File: src/rtl/fifo1_rd_pkg.sv
// fifo1_rd_pkg: shared types and defaults for the fifo1 read-side scheduler.
//   state_t  : scheduler state code (3-bit binary; the unused code 7 recovers to IDLE)
//   core_t   : state + settle/gap counter + event counter, voted as one word under TMR
package fifo1_rd_pkg;

  typedef enum logic [2:0] {
    ST_IDLE   = 3'd0,
    ST_SETTLE = 3'd1,
    ST_LATCH  = 3'd2,
    ST_START  = 3'd3,
    ST_RUN    = 3'd4,
    ST_NOSCA  = 3'd5,
    ST_GAP    = 3'd6
  } state_t;

  typedef struct packed {
    state_t      st;
    logic [2:0]  sg;   // shared settle/gap counter
    logic [11:0] evt;  // completed events, wraps
  } core_t;

  localparam core_t CORE_RST = '{st: ST_IDLE, sg: 3'd0, evt: 12'd0};

  localparam int DEF_SETTLE  = 2;
  localparam int DEF_GAP     = 2;
  localparam int DEF_TMO_W   = 10;
  localparam int DEF_TMO_MAX = 1000;

endpackage

File: src/rtl/fifo1_rd_sched_tmo_cnt.sv
// tmo_cnt: clearable up-counter with terminal-count compare, optionally triplicated.
//   clk, rst : clock, synchronous active-high reset
//   clr      : force count to 0
//   inc      : count up by one
//   tc       : count equals LIMIT
module tmo_cnt #(
  parameter int W     = 10,
  parameter int LIMIT = 999,
  parameter int TMR   = 0
) (
  input  logic clk,
  input  logic rst,
  input  logic clr,
  input  logic inc,
  output logic tc
);

  localparam int N = (TMR != 0) ? 3 : 1;

  logic [W-1:0] cnt_r [N];
  logic [W-1:0] cnt_v;

  // Every copy reloads from the voted value so a single upset is scrubbed.
  always_ff @(posedge clk) begin
    for (int i = 0; i < N; i++) begin
      if (rst || clr) cnt_r[i] <= '0;
      else            cnt_r[i] <= inc ? cnt_v + W'(1) : cnt_v;
    end
  end

  generate
    if (TMR != 0) begin : g_tmr
      vote #(.W(W)) u_vote (.a(cnt_r[0]), .b(cnt_r[1]), .c(cnt_r[2]), .y(cnt_v));
    end else begin : g_simplex
      assign cnt_v = cnt_r[0];
    end
  endgenerate

  assign tc = (cnt_v == W'(LIMIT));

endmodule

File: src/rtl/vote.sv
// vote: bitwise 2-of-3 majority.
//   a, b, c : the three redundant copies
//   y       : majority value
module vote #(
  parameter int W = 1
) (
  input  logic [W-1:0] a,
  input  logic [W-1:0] b,
  input  logic [W-1:0] c,
  output logic [W-1:0] y
);

  assign y = (a & b) | (a & c) | (b & c);

endmodule

File: src/rtl/fifo1_rd_sched.sv
// fifo1_rd_sched: read-side scheduler for the LCT/L1A block-number FIFO.
// Waits for EMPT_B to stay high SETTLE cycles, latches the head entry, pops it
// once, then either runs the digitizer (START/DONE with timeout) or, for
// SCA-full entries, emits a no-data strobe. GAP idle cycles follow each event.
//   CLK, RST                 : clock, synchronous active-high reset
//   ENABLE                   : allow new events to start
//   EMPT_B, FIFO_*           : fifo1 status and head entry
//   POP                      : one-cycle fifo1 read strobe
//   DIG_START/DIG_BLK/DIG_PHASE/DIG_DONE : digitizer handshake
//   NOSCA_EVT                : event popped with SCA-full set
//   RD_ACTIVE                : not in IDLE
//   EVT_CNT                  : completed events (wraps)
//   TMO_ERR                  : sticky digitizer-timeout flag
module fifo1_rd_sched
  import fifo1_rd_pkg::*;
#(
  parameter int SETTLE  = DEF_SETTLE,
  parameter int GAP     = DEF_GAP,
  parameter int TMO_W   = DEF_TMO_W,
  parameter int TMO_MAX = DEF_TMO_MAX,
  parameter int TMR     = 0
) (
  input  logic        CLK,
  input  logic        RST,
  input  logic        ENABLE,
  input  logic        EMPT_B,
  input  logic [3:0]  FIFO_DOUT,
  input  logic        FIFO_LCT_PHASE,
  input  logic        FIFO_DLSCAFULL,
  output logic        POP,
  output logic        DIG_START,
  output logic [3:0]  DIG_BLK,
  output logic        DIG_PHASE,
  input  logic        DIG_DONE,
  output logic        NOSCA_EVT,
  output logic        RD_ACTIVE,
  output logic [11:0] EVT_CNT,
  output logic        TMO_ERR
);

  localparam int         N        = (TMR != 0) ? 3 : 1;
  localparam logic [2:0] SETTLE_C = 3'(SETTLE);
  localparam logic [2:0] GAP_C    = 3'(GAP);
  localparam state_t     POST_EVT = (GAP == 0) ? ST_IDLE : ST_GAP;

  core_t core_r [N];
  core_t core_v;
  core_t core_n;
  logic  tmo_tc;
  logic  tmo_hit;

  always_ff @(posedge CLK) begin
    for (int i = 0; i < N; i++) begin
      if (RST) core_r[i] <= CORE_RST;
      else     core_r[i] <= core_n;
    end
  end

  generate
    if (TMR != 0) begin : g_tmr
      vote #(.W($bits(core_t))) u_vote (
        .a(core_r[0]), .b(core_r[1]), .c(core_r[2]), .y(core_v)
      );
    end else begin : g_simplex
      assign core_v = core_r[0];
    end
  endgenerate

  // tc fires in the TMO_MAX-th RUN cycle: the counter holds the number of
  // RUN cycles already spent, cleared in START.
  tmo_cnt #(.W(TMO_W), .LIMIT(TMO_MAX - 1), .TMR(TMR)) u_tmo (
    .clk(CLK),
    .rst(RST),
    .clr(core_v.st == ST_START),
    .inc(core_v.st == ST_RUN),
    .tc (tmo_tc)
  );

  always_comb begin
    core_n  = core_v;
    tmo_hit = 1'b0;
    case (core_v.st)
      ST_IDLE: begin
        if (ENABLE && EMPT_B) begin
          core_n.st = ST_SETTLE;
          core_n.sg = 3'd1;
        end
      end
      ST_SETTLE: begin
        // EMPT_B must stay high for the whole window, otherwise start over.
        if (!EMPT_B)                  core_n.st = ST_IDLE;
        else if (core_v.sg == SETTLE_C) core_n.st = ST_LATCH;
        else                          core_n.sg = core_v.sg + 3'd1;
      end
      ST_LATCH: begin
        // The SCA-full flag is consumed here; the branch taken is its record.
        core_n.st = FIFO_DLSCAFULL ? ST_NOSCA : ST_START;
      end
      ST_START: core_n.st = ST_RUN;
      ST_RUN: begin
        // DONE wins over a simultaneous timeout.
        if (DIG_DONE || tmo_tc) begin
          tmo_hit    = !DIG_DONE;
          core_n.evt = core_v.evt + 12'd1;
          core_n.st  = POST_EVT;
          core_n.sg  = 3'd1;
        end
      end
      ST_NOSCA: begin
        core_n.evt = core_v.evt + 12'd1;
        core_n.st  = POST_EVT;
        core_n.sg  = 3'd1;
      end
      ST_GAP: begin
        if (core_v.sg == GAP_C) core_n.st = ST_IDLE;
        else                    core_n.sg = core_v.sg + 3'd1;
      end
      default: core_n.st = ST_IDLE;
    endcase
  end

  always_ff @(posedge CLK) begin
    if (RST) begin
      DIG_BLK   <= 4'd0;
      DIG_PHASE <= 1'b0;
      TMO_ERR   <= 1'b0;
    end else begin
      if (core_v.st == ST_LATCH) begin
        DIG_BLK   <= FIFO_DOUT;
        DIG_PHASE <= FIFO_LCT_PHASE;
      end
      if (tmo_hit) TMO_ERR <= 1'b1;
    end
  end

  assign POP       = (core_v.st == ST_LATCH);
  assign DIG_START = (core_v.st == ST_START);
  assign NOSCA_EVT = (core_v.st == ST_NOSCA);
  assign RD_ACTIVE = (core_v.st != ST_IDLE);
  assign EVT_CNT   = core_v.evt;

endmodule

File: config.mk
export PLATFORM = asap7
export DESIGN_NAME = fifo1_rd_sched
export DESIGN_NICKNAME = d
export VERILOG_FILES = /design/src/rtl/fifo1_rd_pkg.sv /design/src/rtl/fifo1_rd_sched_tmo_cnt.sv /design/src/rtl/vote.sv /design/src/rtl/fifo1_rd_sched.sv
export SDC_FILE = /design/constraint.sdc
export NUM_CORES = 1
export LEC_CHECK = 0
export BUFFER_PORTS_ARGS = -buffer_cell BUFx3_ASAP7_75t_R
export CORE_ASPECT_RATIO = 1.75
export CORE_MARGIN = 1
export CORE_UTILIZATION = 40
export CORNER = TC
export CTS_CLUSTER_DIAMETER = 15
export CTS_CLUSTER_SIZE = 20
export DETAILED_ROUTE_END_ITERATION = 16
export HOLD_SLACK_MARGIN = 10.0
export PLACE_DENSITY = 0.7
export SYNTH_ARGS = -nofsm -noshare
export SYNTH_HDL_FRONTEND = slang
export SYNTH_SLANG_ARGS = --single-unit
File: constraint.sdc
# times in ps, capacitances in fF
create_clock -name CLK -period 670 [get_ports CLK]
set_clock_uncertainty 20 [all_clocks]
set_input_delay 201 -clock CLK [delete_from_list [all_inputs] [get_ports CLK]]
set_output_delay 201 -clock CLK [all_outputs]
set_load 5 [all_outputs]
File: asap7_excerpts/config.mk
# From asap7/config.mk (excerpt)
# The design's config.mk overrides what is set with ?=.
export DONT_USE_CELLS          = *x1p*_ASAP7* *xp*_ASAP7*
export DONT_USE_CELLS          += SDF* ICG*
export IO_PLACER_H             ?= M4
export IO_PLACER_V             ?= M5
export PLACE_DENSITY ?= 0.60
export MIN_ROUTING_LAYER       ?= M2
export MIN_CLK_ROUTING_LAYER   ?= M4
export MAX_ROUTING_LAYER       ?= M7
File: asap7_excerpts/tech.lef
# From asap7/lef/asap7_tech_1x_201209.lef (excerpt)
LAYER M2
  TYPE ROUTING ;
  DIRECTION HORIZONTAL ;
  WIDTH 0.018 ;
  PITCH 0.045 0.036 ;
END M2
LAYER M3
  TYPE ROUTING ;
  DIRECTION VERTICAL ;
  PITCH 0.036 ;
  WIDTH 0.018 ;
END M3
LAYER M4
  TYPE ROUTING ;
  DIRECTION HORIZONTAL ;
  PITCH 0.048 ;
  WIDTH 0.024 ;
END M4
LAYER M5
  TYPE ROUTING ;
  DIRECTION VERTICAL ;
  PITCH 0.048 ;
  WIDTH 0.024 ;
END M5
LAYER M6
  TYPE ROUTING ;
  DIRECTION HORIZONTAL ;
  PITCH 0.064 ;
  WIDTH 0.032 ;
END M6
LAYER M7
  TYPE ROUTING ;
  DIRECTION VERTICAL ;
  PITCH 0.064 ;
  WIDTH 0.032 ;
  TYPE ROUTING ;
  DIRECTION VERTICAL ;
END M7
# From asap7/lef/asap7sc7p5t_28_R_1x_220121a.lef (excerpt)
SITE asap7sc7p5t
  CLASS CORE ;
  SIZE 0.054 BY 0.270 ;
END asap7sc7p5t
File: asap7_excerpts/setRC.tcl
# From asap7/setRC.tcl (excerpt)
# kohm/um and fF/um, for estimates until the routed wires are extracted.
set_layer_rc -layer M2 -resistance 4.62311E-02 -capacitance 1.84542E-01
set_layer_rc -layer M3 -resistance 3.63251E-02 -capacitance 1.53955E-01
set_layer_rc -layer M4 -resistance 2.03083E-02 -capacitance 1.89434E-01
set_layer_rc -layer M5 -resistance 1.93005E-02 -capacitance 1.71593E-01
set_layer_rc -layer M6 -resistance 1.18619E-02 -capacitance 1.76146E-01
set_layer_rc -layer M7 -resistance 1.25311E-02 -capacitance 1.47030E-01
set_wire_rc -signal -resistance 3.23151E-02 -capacitance 1.73323E-01
set_wire_rc -clock -resistance 5.13971E-02 -capacitance 1.44549E-01
File: asap7_excerpts/cells.lib
/* Parts of the Liberty data used for synthesis and timing (excerpt, values as in the source). It
   holds, for a selection of cell families, the type with the most total area after synthesis of the
   first run. It also covers part of the worst setup path after synthesis of the first run. Delay
   tables are given for some arcs of that path, cut to the rows and columns near its slews and
   loads. All files have the units and conditions of the first. Everything else is left out. */
/* asap7/lib/NLDM/asap7sc7p5t_INVBUF_RVT_TT_nldm_220122.lib.gz */
library (asap7sc7p5t_INVBUF_RVT_TT_nldm_211120) {
  delay_model : table_lookup;
  capacitive_load_unit (1,ff);
  leakage_power_unit : "1pW";
  time_unit : "1ps";
  voltage_unit : "1V";
  nom_temperature : 25;
  nom_voltage : 0.7;
  operating_conditions (PVT_0P7V_25C) {
    process : 1;
    temperature : 25;
    voltage : 0.7;
  }
  lu_table_template (delay_template_7x7_x1) {
    variable_1 : input_net_transition;
    variable_2 : total_output_net_capacitance;
  }
  cell (BUFx2_ASAP7_75t_R) {
    area : 0.0729;
    leakage_power () {
      value : 136.426;
    }
    pin (Y) {
      direction : output;
      function : "A";
      timing () {
        related_pin : "A";
        timing_sense : positive_unate;
        timing_type : combinational;
        cell_rise (delay_template_7x7_x1) {
          index_1 ("20, 40, 80");
          index_2 ("5.76, 11.52");
          values ( \
            "31.5351, 43.0399", \
            "37.1229, 48.6769", \
            "44.615, 56.2311" \
          );
        }
      }
    }
    pin (A) {
      direction : input;
      capacitance : 0.534279;
      rise_capacitance : 0.534279;
      fall_capacitance : 0.53423;
    }
  }
  cell (INVx1_ASAP7_75t_R) {
    area : 0.04374;
    pin (Y) {
      direction : output;
      function : "!A";
      timing () {
        related_pin : "A";
        timing_sense : negative_unate;
        timing_type : combinational;
        cell_rise (delay_template_7x7_x1) {
          index_1 ("5, 10, 20");
          index_2 ("2.88, 5.76, 11.52");
          values ( \
            "15.5755, 26.9756, 49.6911", \
            "17.3129, 28.738, 51.4415", \
            "21.1646, 32.4575, 55.0418" \
          );
        }
      }
    }
    pin (A) {
      direction : input;
      capacitance : 0.619928;
      rise_capacitance : 0.619928;
      fall_capacitance : 0.619647;
    }
  }
}
/* asap7/lib/NLDM/asap7sc7p5t_OA_RVT_TT_nldm_211120.lib.gz */
library (asap7sc7p5t_OA_RVT_TT_nldm_211120) {
  cell (OA211x2_ASAP7_75t_R) {
    area : 0.11664;
    leakage_power () {
      value : 158.446;
    }
    pin (Y) {
      direction : output;
      function : "(A1 * B * C) + (A2 * B * C)";
    }
    pin (A1) {
      direction : input;
      capacitance : 0.488092;
      rise_capacitance : 0.483123;
      fall_capacitance : 0.488092;
    }
    pin (A2) {
      direction : input;
      capacitance : 0.516908;
      rise_capacitance : 0.516651;
      fall_capacitance : 0.516908;
    }
    pin (B) {
      direction : input;
      capacitance : 0.393812;
      rise_capacitance : 0.393812;
      fall_capacitance : 0.387549;
    }
    pin (C) {
      direction : input;
      capacitance : 0.404454;
      rise_capacitance : 0.404454;
      fall_capacitance : 0.395856;
    }
  }
}
/* asap7/lib/NLDM/asap7sc7p5t_SEQ_RVT_TT_nldm_220123.lib */
library (asap7sc7p5t_SEQ_RVT_TT_nldm_220123) {
  lu_table_template (delay_template_7x7) {
    variable_1 : input_net_transition;
    variable_2 : total_output_net_capacitance;
  }
  cell (DFFHQNx1_ASAP7_75t_R) {
    area : 0.2916;
    leakage_power () {
      value : 229.737;
    }
    pin (QN) {
      direction : output;
      function : "IQN";
      timing () {
        related_pin : "CLK";
        timing_sense : non_unate;
        timing_type : rising_edge;
        cell_rise (delay_template_7x7) {
          index_1 ("5, 10, 20");
          index_2 ("0.72, 1.44");
          values ( \
            "46.8856, 51.7585", \
            "48.6113, 53.4897", \
            "51.8696, 56.7494" \
          );
        }
      }
    }
    pin (CLK) {
      direction : input;
      capacitance : 0.474736;
      rise_capacitance : 0.474467;
      fall_capacitance : 0.474736;
    }
    pin (D) {
      direction : input;
      capacitance : 0.558822;
      rise_capacitance : 0.558822;
      fall_capacitance : 0.555706;
    }
    ff (IQN,IQNN) {
      clocked_on : "CLK";
      next_state : "!D";
    }
  }
}
/* asap7/lib/NLDM/asap7sc7p5t_SIMPLE_RVT_TT_nldm_211120.lib.gz */
library (asap7sc7p5t_SIMPLE_RVT_TT_nldm_211120) {
  lu_table_template (delay_template_7x7_x1) {
    variable_1 : input_net_transition;
    variable_2 : total_output_net_capacitance;
  }
  cell (NAND2x1_ASAP7_75t_R) {
    area : 0.08748;
    pin (Y) {
      direction : output;
      function : "(!A) + (!B)";
      timing () {
        related_pin : "A";
        timing_sense : negative_unate;
        timing_type : combinational;
        cell_fall (delay_template_7x7_x1) {
          index_1 ("10, 20, 40");
          index_2 ("2.88, 5.76");
          values ( \
            "15.108, 23.3538", \
            "17.5877, 25.8649", \
            "21.5071, 30.6774" \
          );
        }
      }
    }
    pin (A) {
      direction : input;
      capacitance : 0.990183;
      rise_capacitance : 0.990183;
      fall_capacitance : 0.953971;
    }
    pin (B) {
      direction : input;
      capacitance : 0.990331;
      rise_capacitance : 0.988843;
      fall_capacitance : 0.990331;
    }
  }
  cell (OR2x2_ASAP7_75t_R) {
    area : 0.08748;
    pin (Y) {
      direction : output;
      function : "(A) + (B)";
      timing () {
        related_pin : "B";
        timing_sense : positive_unate;
        timing_type : combinational;
        cell_fall (delay_template_7x7_x1) {
          index_1 ("20, 40");
          index_2 ("1.44, 2.88");
          values ( \
            "27.3217, 30.7461", \
            "33.2661, 36.7419" \
          );
        }
      }
    }
    pin (A) {
      direction : input;
      capacitance : 0.506717;
      rise_capacitance : 0.495458;
      fall_capacitance : 0.506717;
    }
    pin (B) {
      direction : input;
      capacitance : 0.520764;
      rise_capacitance : 0.520764;
      fall_capacitance : 0.519559;
    }
  }
  cell (OR3x1_ASAP7_75t_R) {
    area : 0.08748;
    leakage_power () {
      value : 98.7865;
    }
    pin (Y) {
      direction : output;
      function : "(A) + (B) + (C)";
    }
    pin (A) {
      direction : input;
      capacitance : 0.591509;
      rise_capacitance : 0.591509;
      fall_capacitance : 0.589412;
    }
    pin (B) {
      direction : input;
      capacitance : 0.553062;
      rise_capacitance : 0.541743;
      fall_capacitance : 0.553062;
    }
    pin (C) {
      direction : input;
      capacitance : 0.553348;
      rise_capacitance : 0.540973;
      fall_capacitance : 0.553348;
    }
  }
}
# --- Word level (Yosys, flattened, before mapping) ---
# Memories as Yosys holds them, arrays and structs flattened.
# Index checks and enable logic that the tools add are counted.
totals:
  output_inout_bits: 22
  regBits: 6
  memories: 2
  in_bits: 11
  ramBits: 28
  wordCells: 48
op_classes:
  mux: 24
  n_eq_ne: 8
  reduce_logical: 8
  n_addsub: 3
mem_list:
  columns: ["memory", "words", "width", "rd", "rd_ports_with_merged_regs", "wr", "line_no", "text"]
  rows:
  - ["core_r", 1, 18, 1, 0, 1, "fifo1_rd_sched.sv:46", "core_t core_r [N];"]
  - ["u_tmo.cnt_r", 1, 10, 1, 0, 1, "fifo1_rd_sched_tmo_cnt.sv:20", "logic [W-1:0] cnt_r [N];"]
op_table:
  columns: ["cell", "n"]
  rows:
  - ["18-bit 2-to-1 mux", 2]
  - ["12-bit one-hot mux with 2 select lines", 1]
  - ["3-bit one-hot mux with 7 select lines", 1]
  - ["10-bit 2-to-1 mux", 2]
  - ["3-bit 2-to-1 mux", 6]
  - ["18-bit OR reduction", 1]
  - ["3-bit one-hot mux with 5 select lines", 1]
  - ["12-bit by 1-bit adder with 12-bit output (second input constant)", 1]
  - ["10-bit by 1-bit adder with 10-bit output (second input constant)", 1]
  - ["10-bit == test (second input constant)", 1]
  - ["1-bit 2-to-1 mux", 10]
  - ["10-bit OR reduction", 1]
  - ["3-bit by 2-bit == test with 1-bit output (second input constant)", 3]
  - ["3-bit == test (second input constant)", 3]
  - ["6-bit 2-to-1 mux", 1]
  - ["3-bit by 1-bit adder with 3-bit output (second input constant)", 1]
  - ["3-bit by 1-bit == test with 1-bit output (second input constant)", 1]
  - ["3-bit logical NOT", 1]
  - ["3-bit nonzero test", 1]
  - ["1-bit logical OR", 2]
  - ["1-bit logical AND", 1]
  - ["1-bit logical NOT", 1]

# --- Longest topological paths before layout ---
# Gate-level depths: netlist of the first run.
depth:
  word_depth: 5
  depth_mapped: 6
  mapped_depth_nobuf: 5

# --- Modules after synthesis ---
# A second synthesis of the first run with hierarchy kept.
unflattened:
  hier_cells: 213
  area_unflattened_um2: 26.331
modules_own_cells:
  columns: ["module", "seq_area_each_um2", "instances", "area_each_um2", "cells_per_inst"]
  rows:
  - ["fifo1_rd_sched", 6.998, 1, 19.814, 167]
  - ["tmo_cnt", 2.916, 1, 6.517, 46]

# --- Worst setup path before layout of the first run ---
# Ideal clock, no wire load.
synth_path:
  kind: "reg-to-output"
  from: "mem core_r[0][17] (netlist name)"
  to: "out POP"
  slack_ps: 277.5
  required_time_ps: 449.0
  n_path_buf: 1
  arrival_time_ps: 171.5
  path_stages_with_launch: 5
  cell_sequence: "DFFHQNx1 -> BUFx2 -> NAND2x1 -> OR2x2 -> INVx1"
synth_between:
  elab_chain_len: 2
synth_lines:
  columns: ["element", "line_no", "text"]
  rows:
  - ["start, declared", "fifo1_rd_sched.sv:46", null]
  - ["memory read 1 x 18 bit", null, null]
  - ["3-bit by 2-bit == test with 1-bit output", "fifo1_rd_sched.sv:136", "assign POP = (core_v.st == ST_LATCH);"]
  - ["end, declared", "fifo1_rd_sched.sv:30", "output logic POP,"]
# No other way between the ends.

# --- Worst setup path in the final report of the first run ---
# Ends and elaborated chain as after synthesis.

# --- The excerpt's cells in the synthesized netlist of the first run ---
synth_cells_by_type:
  columns: ["cell", "n", "area_um2"]
  rows:
  - ["DFFHQNx1", 34, 9.914]
  - ["OA211x2", 13, 1.516]
  - ["OR3x1", 17, 1.487]
  - ["BUFx2", 18, 1.312]
  - ["INVx1", 25, 1.094]
  - ["NAND2x1", 8, 0.700]
  - ["OR2x2", 6, 0.525]
  - ["other types (23)", 94, 10.279]
  - ["all cells", 215, 26.827]

# --- Slew, load and delay along the worst setup path after synthesis of the first run ---
# Ideal clock, no wire load.
synth_path_start:
  kind: "reg-to-output"
  launch_clk_at_ps: 0.0
synth_arcs:
  columns: ["cell", "pins", "edge_in_out", "input_slew_ps", "load_fF", "arc_delay_ps", "t_out_ps"]
  rows:
  - ["DFFHQNx1", "CLK -> QN", "rise -> rise", 0.0, 1.15, 48.1, 48.1]
  - ["BUFx2", "A -> Y", "rise -> rise", 22.1, 6.76, 34.1, 82.2]
  - ["NAND2x1", "A -> Y", "rise -> fall", 33.3, 3.29, 21.4, 103.7]
  - ["OR2x2", "B -> Y", "fall -> fall", 29.0, 1.83, 30.9, 134.6]
  - ["INVx1", "A -> Y", "fall -> rise", 12.9, 7.58, 37.0, 171.5]
synth_capture:
  arrival_time_ps: 171.5
  required_time_ps: 449.0
  slack_ps: 277.5

==> results.cfg, run 1 <==
[grt]
grt-ovfl-total = 0
grt_pass1_vias = 1821
grt_pass1_wl_um = 817
grt.total_usage_pct = 6.12
grt_max_degree = 20

[run_status]
status = finished, final reports clean

[sta]
setup_viol = 0
relSlewSlack_pct = 62.2
fmax_mhz = 2030
rsz0062_at_grt = false
slew_violations = 0
hold_viol_final = 0
tns_ps = 0
fin_crit_sh_pct = 73.5
layout_min_cycle_time_ps = 492
worst_pin_slew_ps = 121

[worst_hold_path]
hold_path_depth = 1
min-delay-start = core_r[0][9]
min_to = core_r[0][9]
hold_path_class = reg -> reg

[critical_path]
reg2reg_slack_ps = 311
critPathKind = reg -> out
crit_fanout = 11
startpoint_type = flip-flop
rr_endpoint = u_tmo.cnt_r[0][9]
endpoint_kind = output pin
rr_worst_depth = 5
worstPathArrival_ps = 271
crit_required_ps = 449
r2r-start = core_r[0][16]

[synth]
yosysTopAreaCell = DFFHQNx1
ys_seq_area_share_pct = 37.0
syn_avg_cell_area_sq_um = 0.125
async_reset_ff_share_pct = 0
yosys_warnings = 1
synth_top_area_share_pct = 37.0
synth-seq-cells = 34
syn_nets = 226
synth_area_sq_um = 26.8
synth_ff_type = DFFHQNx1
synth_cells = 215
synth.distinct_cells = 30
synth_area_leaders = DFFHQNx1 37%, OA211x2 5.7%, OR3x1 5.5%, BUFx2 4.9%, OA21x2 4.6%

[route]
drt-initial-drc-count = 81
dr.pass1.iters = 3
viasPerCell = 6.10
num_vias = 1921
ant_nets = 0
wl_per_cell_um = 1.57
drc_errors = 0
routed_wl_um = 493

[placement]
port_buffers = 32
dpl.hpwl_um = 383
dp_cells = 307
globalplace.congestion = 0.491

[final_layout]
syn_to_final_growth_pct = 16.8
multi_input_area_sq_um = 14.4
fill_cells = 351
regArea_sq_um = 9.91
nNetsFinal = 247
n_antenna_cell = 0
layout-drive-gt1-share_pct = 38.8
final_cell_count_no_fill = 315

[power_and_ir_drop]
p_leak_uw = 0.0300
ir_worst_vdd_mv = 0.878
p_per_area_nw_per_um2 = 4160

[floorplanning]
dieArea_sq_um = 105
rows = 39
chipHeight_um = 12.8
core_sq_um = 64.8
io_pins = 33
start_util_pct = 41.4
die_w_um = 8.19

[clock_tree]
clock_latency_ps = 52
cts_resized = 0
cts_sinks = 34
cts_tree = done
post-cts-setup-buffers = 0
cts-root-buf = BUFx2
clk_pin_slew_worst_paths_ps = 32
clk_path_buf_depth = 2
htreeDepth = 2
postCtsHoldBufs = 0
numCtsBuffers = 5

[job]
drv_cap = 0
-- per-stage QoR --
| step | setup slack (ps) | utilization (%) | total power, uW | instance area [sq um] | hold slack, ps |
|---|---|---|---|---|---|
| finish | 178 | 48.4 | 130 | 31.3 | 34.6 |
| global placement | 245 | 47.2 | 95.0 | 30.6 | 35.5 |
| global route | 164 | 48.4 | 134 | 31.3 | 38.5 |
| CTS | 178 | 48.4 | 131 | 31.3 | 34.9 |
| detailed placement | 242 | 47.2 | 94.9 | 30.6 | 36.1 |
| floorplan | 277 | - | 90.0 | 26.8 | 33.9 |
-- cells by family (layout without fill, tap and decap cells) --
group | count (synthesis) | in the layout | share of synthesized area (%)
compound gates | 51 | 51 | 21.4
xor+xnor | 7 | 7 | 4.18
buf+inv | 45 | 67 | 9.46
flops | 34 | 34 | 37.0
simple gates | 78 | 78 | 28.0
-- final cells by class --
cell class              instances  share of cell area, %
multi-input cells             136                   45.9
repair buffers                 32                   8.93
flip-flops and latches         34                   31.6
inverters                      27                   3.91
well taps                      78                   7.26
clock buffers                   8                   2.42
-- layer usage --
layer / GRT usage, % / up-vias / routed length (um) / share of wire (%)
M1: - / 786 / - / -
M2: 11.5 / 1031 / 175 / 35
M3: 13.3 / 76 / 261 / 53
M4: 2.38 / 28 / 35 / 7.1
M5: 2.64 / 0 / 20 / 4.1
M6: 0 / 0 / 0 / 0
M7: 0 / - / 0 / 0
-- critical path: stages, from the launching register on --
cell      delay, ps
DFFHQNx1         88
NAND2x1          47
OR2x2            33
INVx1            20
BUFx3            30
-- cell usage in the layout (no fill, tap or decap), drive strengths merged, types with 2 or more instances in the layout --
cell type / n
BUF: 40
DFFHQN: 34
INV: 27
OR3: 17
OA211: 13
OA21: 12
OAI21: 10
AND2: 10
AND3: 10
AO21: 9
NAND2: 8
OR2: 6
OR5: 6
NOR2: 6
OR4: 4
XNOR2: 4
AND5: 4
AND4: 3
NOR3: 3
XOR2: 3
AOI21: 2
-- worst max-delay path by stage --
stage                       start  end  cells after the start
finish              core_r[0][17]  POP                      4
detailed placement  core_r[0][17]  POP                      4
global placement    core_r[0][17]  POP                      4
CTS                 core_r[0][17]  POP                      4
global route        core_r[0][17]  POP                      4
floorplan           core_r[0][17]  POP                      4
-- report_power, final --
| group | internal [uW] | leakage, uW | total, uW | switching (uW) |
|---|---|---|---|---|
| sequential | 62.8 | 0.00745 | 65.9 | 3.15 |
| clock | 17.9 | 0.000853 | 37.9 | 20.0 |
| combinational | 12.5 | 0.0217 | 26.4 | 13.9 |
-- synth_stat cells (2+ instances only) --
library cell and count:
NAND2x1 8, AO21x1 9, AOI21x1 2, INVx1 25, OAI21x1 10, OR2x2 6, OR4x1 4, OR5x1 6
DFFHQNx1 34, AND2x2 10, NOR2x1 6, AND4x1 3, XNOR2x2 4, OA211x2 13, NOR3x1 3, AND3x1 9
AND5x1 4, OA21x2 12, OR3x1 17, BUFx2 18, XOR2x2 3
-- registers in the layout, summed over array words and instances, names as in the netlist --
register     count
core_r          18
DIG_BLK          4
DIG_PHASE        1
u_tmo.cnt_r     10
TMO_ERR          1
(Power assumes the default switching activity.)
==> run 2, diff against run 1 <==
==> constraint.sdc (replaced) <==
# times in ps, capacitances in fF
create_clock -name CLK -period 490 [get_ports CLK]
set_clock_uncertainty 20 [all_clocks]
set_input_delay 147 -clock CLK [delete_from_list [all_inputs] [get_ports CLK]]
set_output_delay 147 -clock CLK [all_outputs]
set_load 5 [all_outputs]
==> run 2 against run 1 <==
  * Clock-buffer cell count is the same
  * Clock power up 38%
  * Critical endpoint unchanged
  * Sequential cell count unchanged
  * Register-to-register slack got worse by 180 ps
  * Via count about the same
  * Sequential share of layout area did not move
  * Largest cell class unchanged
  * Utilization unchanged
  * Power increased by 37%
  * First-iteration DRC count down 30%
  * Global-route usage rose by 0.067 points
  * Final area unchanged
  * Non-clock buffer count unchanged
==> results.cfg, run 2 (synthesis results as in run 1) <==
[run_status]
status = finished, final reports clean

[route]
m2Wirelength_um = 177
routed_wl_um = 504
drt-initial-drc-count = 57
top_layer = M5
drc_errors = 0
ant_nets = 0
wl_m4_um = 27
num_vias = 1920
wl_m3_um = 281
viasPerCell = 6.10
dr.pass1.iters = 4
wl_per_cell_um = 1.60

[critical_path]
max_stage_delay_ps = 88
slowest_stage = DFFHQNx1
r2r-start = core_r[0][16]
startpoint = core_r[0][17]
endpoint_kind = output pin
worstPathArrival_ps = 271
crit_required_ps = 323
path_buf_inv = 2
startpoint_type = flip-flop
crit_fanout = 11
crit_chain = NAND2x1 > OR2x2 > INVx1 > BUFx3
cp_top_family = flip-flops
reg2reg_slack_ps = 134
critPathKind = reg -> out

[clock_tree]
postCtsHoldBufs = 0
numCtsBuffers = 5
cts_sinks = 34
cts-root-buf = BUFx2
clock_latency_ps = 53
htreeDepth = 2
clk_path_buf_depth = 2
cts_resized = 0
post-cts-setup-buffers = 0
cts_tree = done
clk_pin_slew_worst_paths_ps = 32

[grt]
grt_pass1_wl_um = 809
grt_max_degree = 20
grt-ovfl-total = 0
grt.total_usage_pct = 6.18
grt_pass1_vias = 1774

[sta]
timing.hold.ws_ps = 35.7
setup_slack_ps = 52.5
fmax_mhz = 2290
layout_min_cycle_time_ps = 438
tns_ps = 0
slew_violations = 0
worst_pin_slew_ps = 120
relSlewSlack_pct = 62.5
fin_crit_sh_pct = 89.3
rsz0062_at_grt = false
hold_viol_final = 0
setup_viol = 0

[power_and_ir_drop]
p_sw_share_pct = 28.6
p_leak_uw = 0.0300
ir_worst_vdd_mv = 1.57
share_comb_of_total_power_pct = 20.3
p_per_area_nw_per_um2 = 5690
intPower_uw = 127
pwr-share-seq_pct = 50.5
clock_power_share_pct = 29.3
p_sw_uw = 51.0

[floorplanning]
io_pins = 33
start_util_pct = 41.4
die_w_um = 8.19
dieArea_sq_um = 105
chipHeight_um = 12.8
core_sq_um = 64.8
rows = 39

[final_layout]
nNetsFinal = 247
layout-drive-gt1-share_pct = 38.8
final_cell_mix = 34 x DFFHQNx1, 32 x BUFx3, 25 x INVx1
n_antenna_cell = 0
final_cell_count_no_fill = 315
syn_to_final_growth_pct = 16.8
largest_register_ffs = 18
regMostFlops = core_r
top_regs = core_r x18, u_tmo.cnt_r x10, DIG_BLK x4
layout_commonest_cell = DFFHQNx1

[placement]
port_buffers = 32
post-place-ws_ps = 116
dpl.hpwl_um = 389
globalplace.congestion = 0.489
dp_cells = 307

[job]
drv_cap = 0

[worst_hold_path]
min-delay-start = core_r[0][9]
hold_path_class = reg -> reg
[run 2: layer usage]
layer	global-route usage, %	vias to the layer above
M1	-	786
M2	11.3	1038
M3	13.9	70
M4	2.18	26
M5	2.68	0
M6	0	0
M7	0	-
[run 2: power by group through the flow]
stage | Sequential (uW) | Combinational, uW | Clock [uW]
after floorplan | 90.9 | 32.1 | 0
after global placement | 93.8 | 36.1 | 0
after detailed placement | 93.8 | 36.1 | 0
after CTS | 90.1 | 36.2 | 53.3
after global routing | 90.3 | 37.5 | 55.9
final | 90.1 | 36.1 | 52.3
[run 2: worst reg2reg max path, stage by stage, from the launching register on]
cell and delay (ps):
DFFHQNx1 106, INVx2 38, OR5x1 68, OR5x1 67
OAI21x1 17, AND3x2 29
[run 2: worst paths after layout]
kind	endpoint	cells past startpoint
max reg2reg	u_tmo.cnt_r[0][9]	5
min	core_r[0][9]	1
min reg2reg	core_r[0][9]	1
max	POP	4
[run 2: metrics by stage]
stage	area, sq um	total power, uW	util (%)
after global placement	30.6	130	47.2
after floorplan	26.8	123	-
final	31.3	178	48.4
after CTS	31.3	180	48.4
after detailed placement	30.6	130	47.2
after global routing	31.3	184	48.4
[run 2: final cells by class]
class                      instances  area [sq um]
timing repair buffer              32          2.80
inverter                          27          1.22
fill                             364          33.5
tap                               78          2.27
multi-input combinational        136          14.4
sequential                        34          9.91
clock buffer                       8         0.758
==> run 3, diff against run 2 <==
--- a/config.mk
+++ b/config.mk
@@ -5,7 +5,7 @@
 export SDC_FILE = /design/constraint.sdc
 export NUM_CORES = 1
 export LEC_CHECK = 0
-export BUFFER_PORTS_ARGS = -buffer_cell BUFx3_ASAP7_75t_R
+export BUFFER_PORTS_ARGS = -buffer_cell BUFx2_ASAP7_75t_R
 export CORE_ASPECT_RATIO = 1.75
 export CORE_MARGIN = 1
 export CORE_UTILIZATION = 40
@@ -13,6 +13,7 @@
 export CTS_CLUSTER_DIAMETER = 15
 export CTS_CLUSTER_SIZE = 20
 export DETAILED_ROUTE_END_ITERATION = 16
+export GPL_ROUTABILITY_DRIVEN = 0
 export HOLD_SLACK_MARGIN = 10.0
 export PLACE_DENSITY = 0.7
 export SYNTH_ARGS = -nofsm -noshare
==> run 3 against run 2 <==
  * Maximum frequency fell by 0.48%
  * Hold slack got worse by 0.87 ps
  * Routed wire length fell by 1.8%
  * Final area fell by 2.0%
  * Largest cell class unchanged
  * First-iteration DRC count fell by 28%
  * Power fell by 6.1%
  * Worst setup slack got worse by 2.1 ps
==> results.cfg, run 3 (synthesis results as in run 1) <==
[grt]
grt_pass1_wl_um = 804
grt_max_degree = 20
grt.total_usage_pct = 6.12
grt-ovfl-total = 0
grt_pass1_vias = 1785

[sta]
rsz0062_at_grt = false
layout_min_cycle_time_ps = 440
tns_ps = 0
slew_violations = 0
timing.hold.ws_ps = 34.8
setup_viol = 0
worst_pin_slew_ps = 119
fin_crit_sh_pct = 89.7
hold_viol_final = 0
relSlewSlack_pct = 62.9
fmax_mhz = 2270

[floorplanning]
dieArea_sq_um = 105
chipHeight_um = 12.8
io_pins = 33
core_sq_um = 64.8
start_util_pct = 41.4
rows = 39
die_w_um = 8.19

[route]
viasPerCell = 6.04
dr.pass1.iters = 4
ant_nets = 0
num_vias = 1903
drt-initial-drc-count = 41
wl_per_cell_um = 1.57
drc_errors = 0
routed_wl_um = 495

[clock_tree]
cts-root-buf = BUFx2
numCtsBuffers = 5
cts_sinks = 34
clk_pin_slew_worst_paths_ps = 33
htreeDepth = 2
cts_tree = done
clk_path_buf_depth = 2
cts_resized = 0
postCtsHoldBufs = 0
clock_latency_ps = 53
post-cts-setup-buffers = 0

[power_and_ir_drop]
share_comb_of_total_power_pct = 21.0
ir_worst_vdd_mv = 1.29
p_leak_uw = 0.0279
p_sw_uw = 50.6
finalPower_uw = 168
clock_power_share_pct = 25.3
p_sw_share_pct = 30.2
p_per_area_nw_per_um2 = 5460
pwr-share-seq_pct = 53.8
intPower_uw = 117

[placement]
dp_cells = 307
dpl.hpwl_um = 386
place_area_sq_um = 30.1
port_buffers = 32

[job]
drv_cap = 0

[critical_path]
critPathKind = reg -> out
cp_top_family = flip-flops
crit_required_ps = 323
path_buf_inv = 2
worstPathArrival_ps = 273
slowest_stage = DFFHQNx1
crit_fanout = 11
startpoint_type = flip-flop
endpoint_kind = output pin
max_stage_delay_ps = 89
crit_chain = NAND2x1 > OR2x2 > INVx1 > BUFx2
reg2reg_slack_ps = 133

[final_layout]
n_antenna_cell = 0
syn_to_final_growth_pct = 14.5
top_regs = core_r x18, u_tmo.cnt_r x10, DIG_BLK x4
layout_commonest_cell = BUFx2
final_cell_mix = 39 x BUFx2, 34 x DFFHQNx1, 25 x INVx1
layout-drive-gt1-share_pct = 38.8
final_cell_count_no_fill = 315
regMostFlops = core_r
nNetsFinal = 247
fill_cells = 358
largest_register_ffs = 18
fin_area_sq_um = 30.7

[run_status]
status = finished, final reports clean

[worst_hold_path]
hold_path_class = reg -> reg
## run 3: final timing paths
path / depth (start not counted) / to / start
worst max register to register: 5 / u_tmo.cnt_r[0][9] / core_r[0][16]
worst max-delay path: 4 / POP / core_r[0][17]
worst min-delay path: 1 / core_r[0][9] / core_r[0][9]
worst min register to register: 1 / core_r[0][9] / core_r[0][9]
## run 3: power groups by stage
stage / registers, uW / clock network, uW / logic, uW
2_1_floorplan: 90.9 / 0 / 32.1
3_3_place_gp: 93.8 / 0 / 34.9
5_1_grt: 90.4 / 46.2 / 36.5
4_1_cts: 90.1 / 43.6 / 35.0
3_5_place_dp: 93.8 / 0 / 34.9
6_report: 90.1 / 42.4 / 35.1
## run 3: routing by layer
layer	vias to the layer above	share of wire (%)	wire length (um)	track usage, %
M1	786	-	-	-
M2	1010	34	168	10.9
M3	79	55	270	13.6
M4	25	6.7	33	2.38
M5	3	4.6	23	2.92
M6	0	0	0	0
M7	-	0	0	0
## run 3: final cells by class
cell class	count	area, sq um	share of cell area [%]
Timing Repair Buffer	32	2.33	7.60
Multi-Input combinational cell	136	14.4	46.8
Sequential cell	34	9.91	32.3
Clock buffer	7	0.510	1.66
Tap cell	78	2.27	7.41
Clock inverter	1	0.0729	0.237
Inverter	27	1.22	3.99
## run 3: worst reg2reg max path: stages, from the launching register on
cell and delay [ps]:
DFFHQNx1 105, INVx2 39, OR5x1 68, OR5x1 67, OAI21x1 17, AND3x2 29
## run 3: per-stage QoR
stage	util [%]	setup slack, ps
after detailed placement	46.5	114
after CTS	47.4	49.2
after global routing	47.4	36.9
after global placement	46.5	115
final	47.4	50.4
after floorplan	-	151
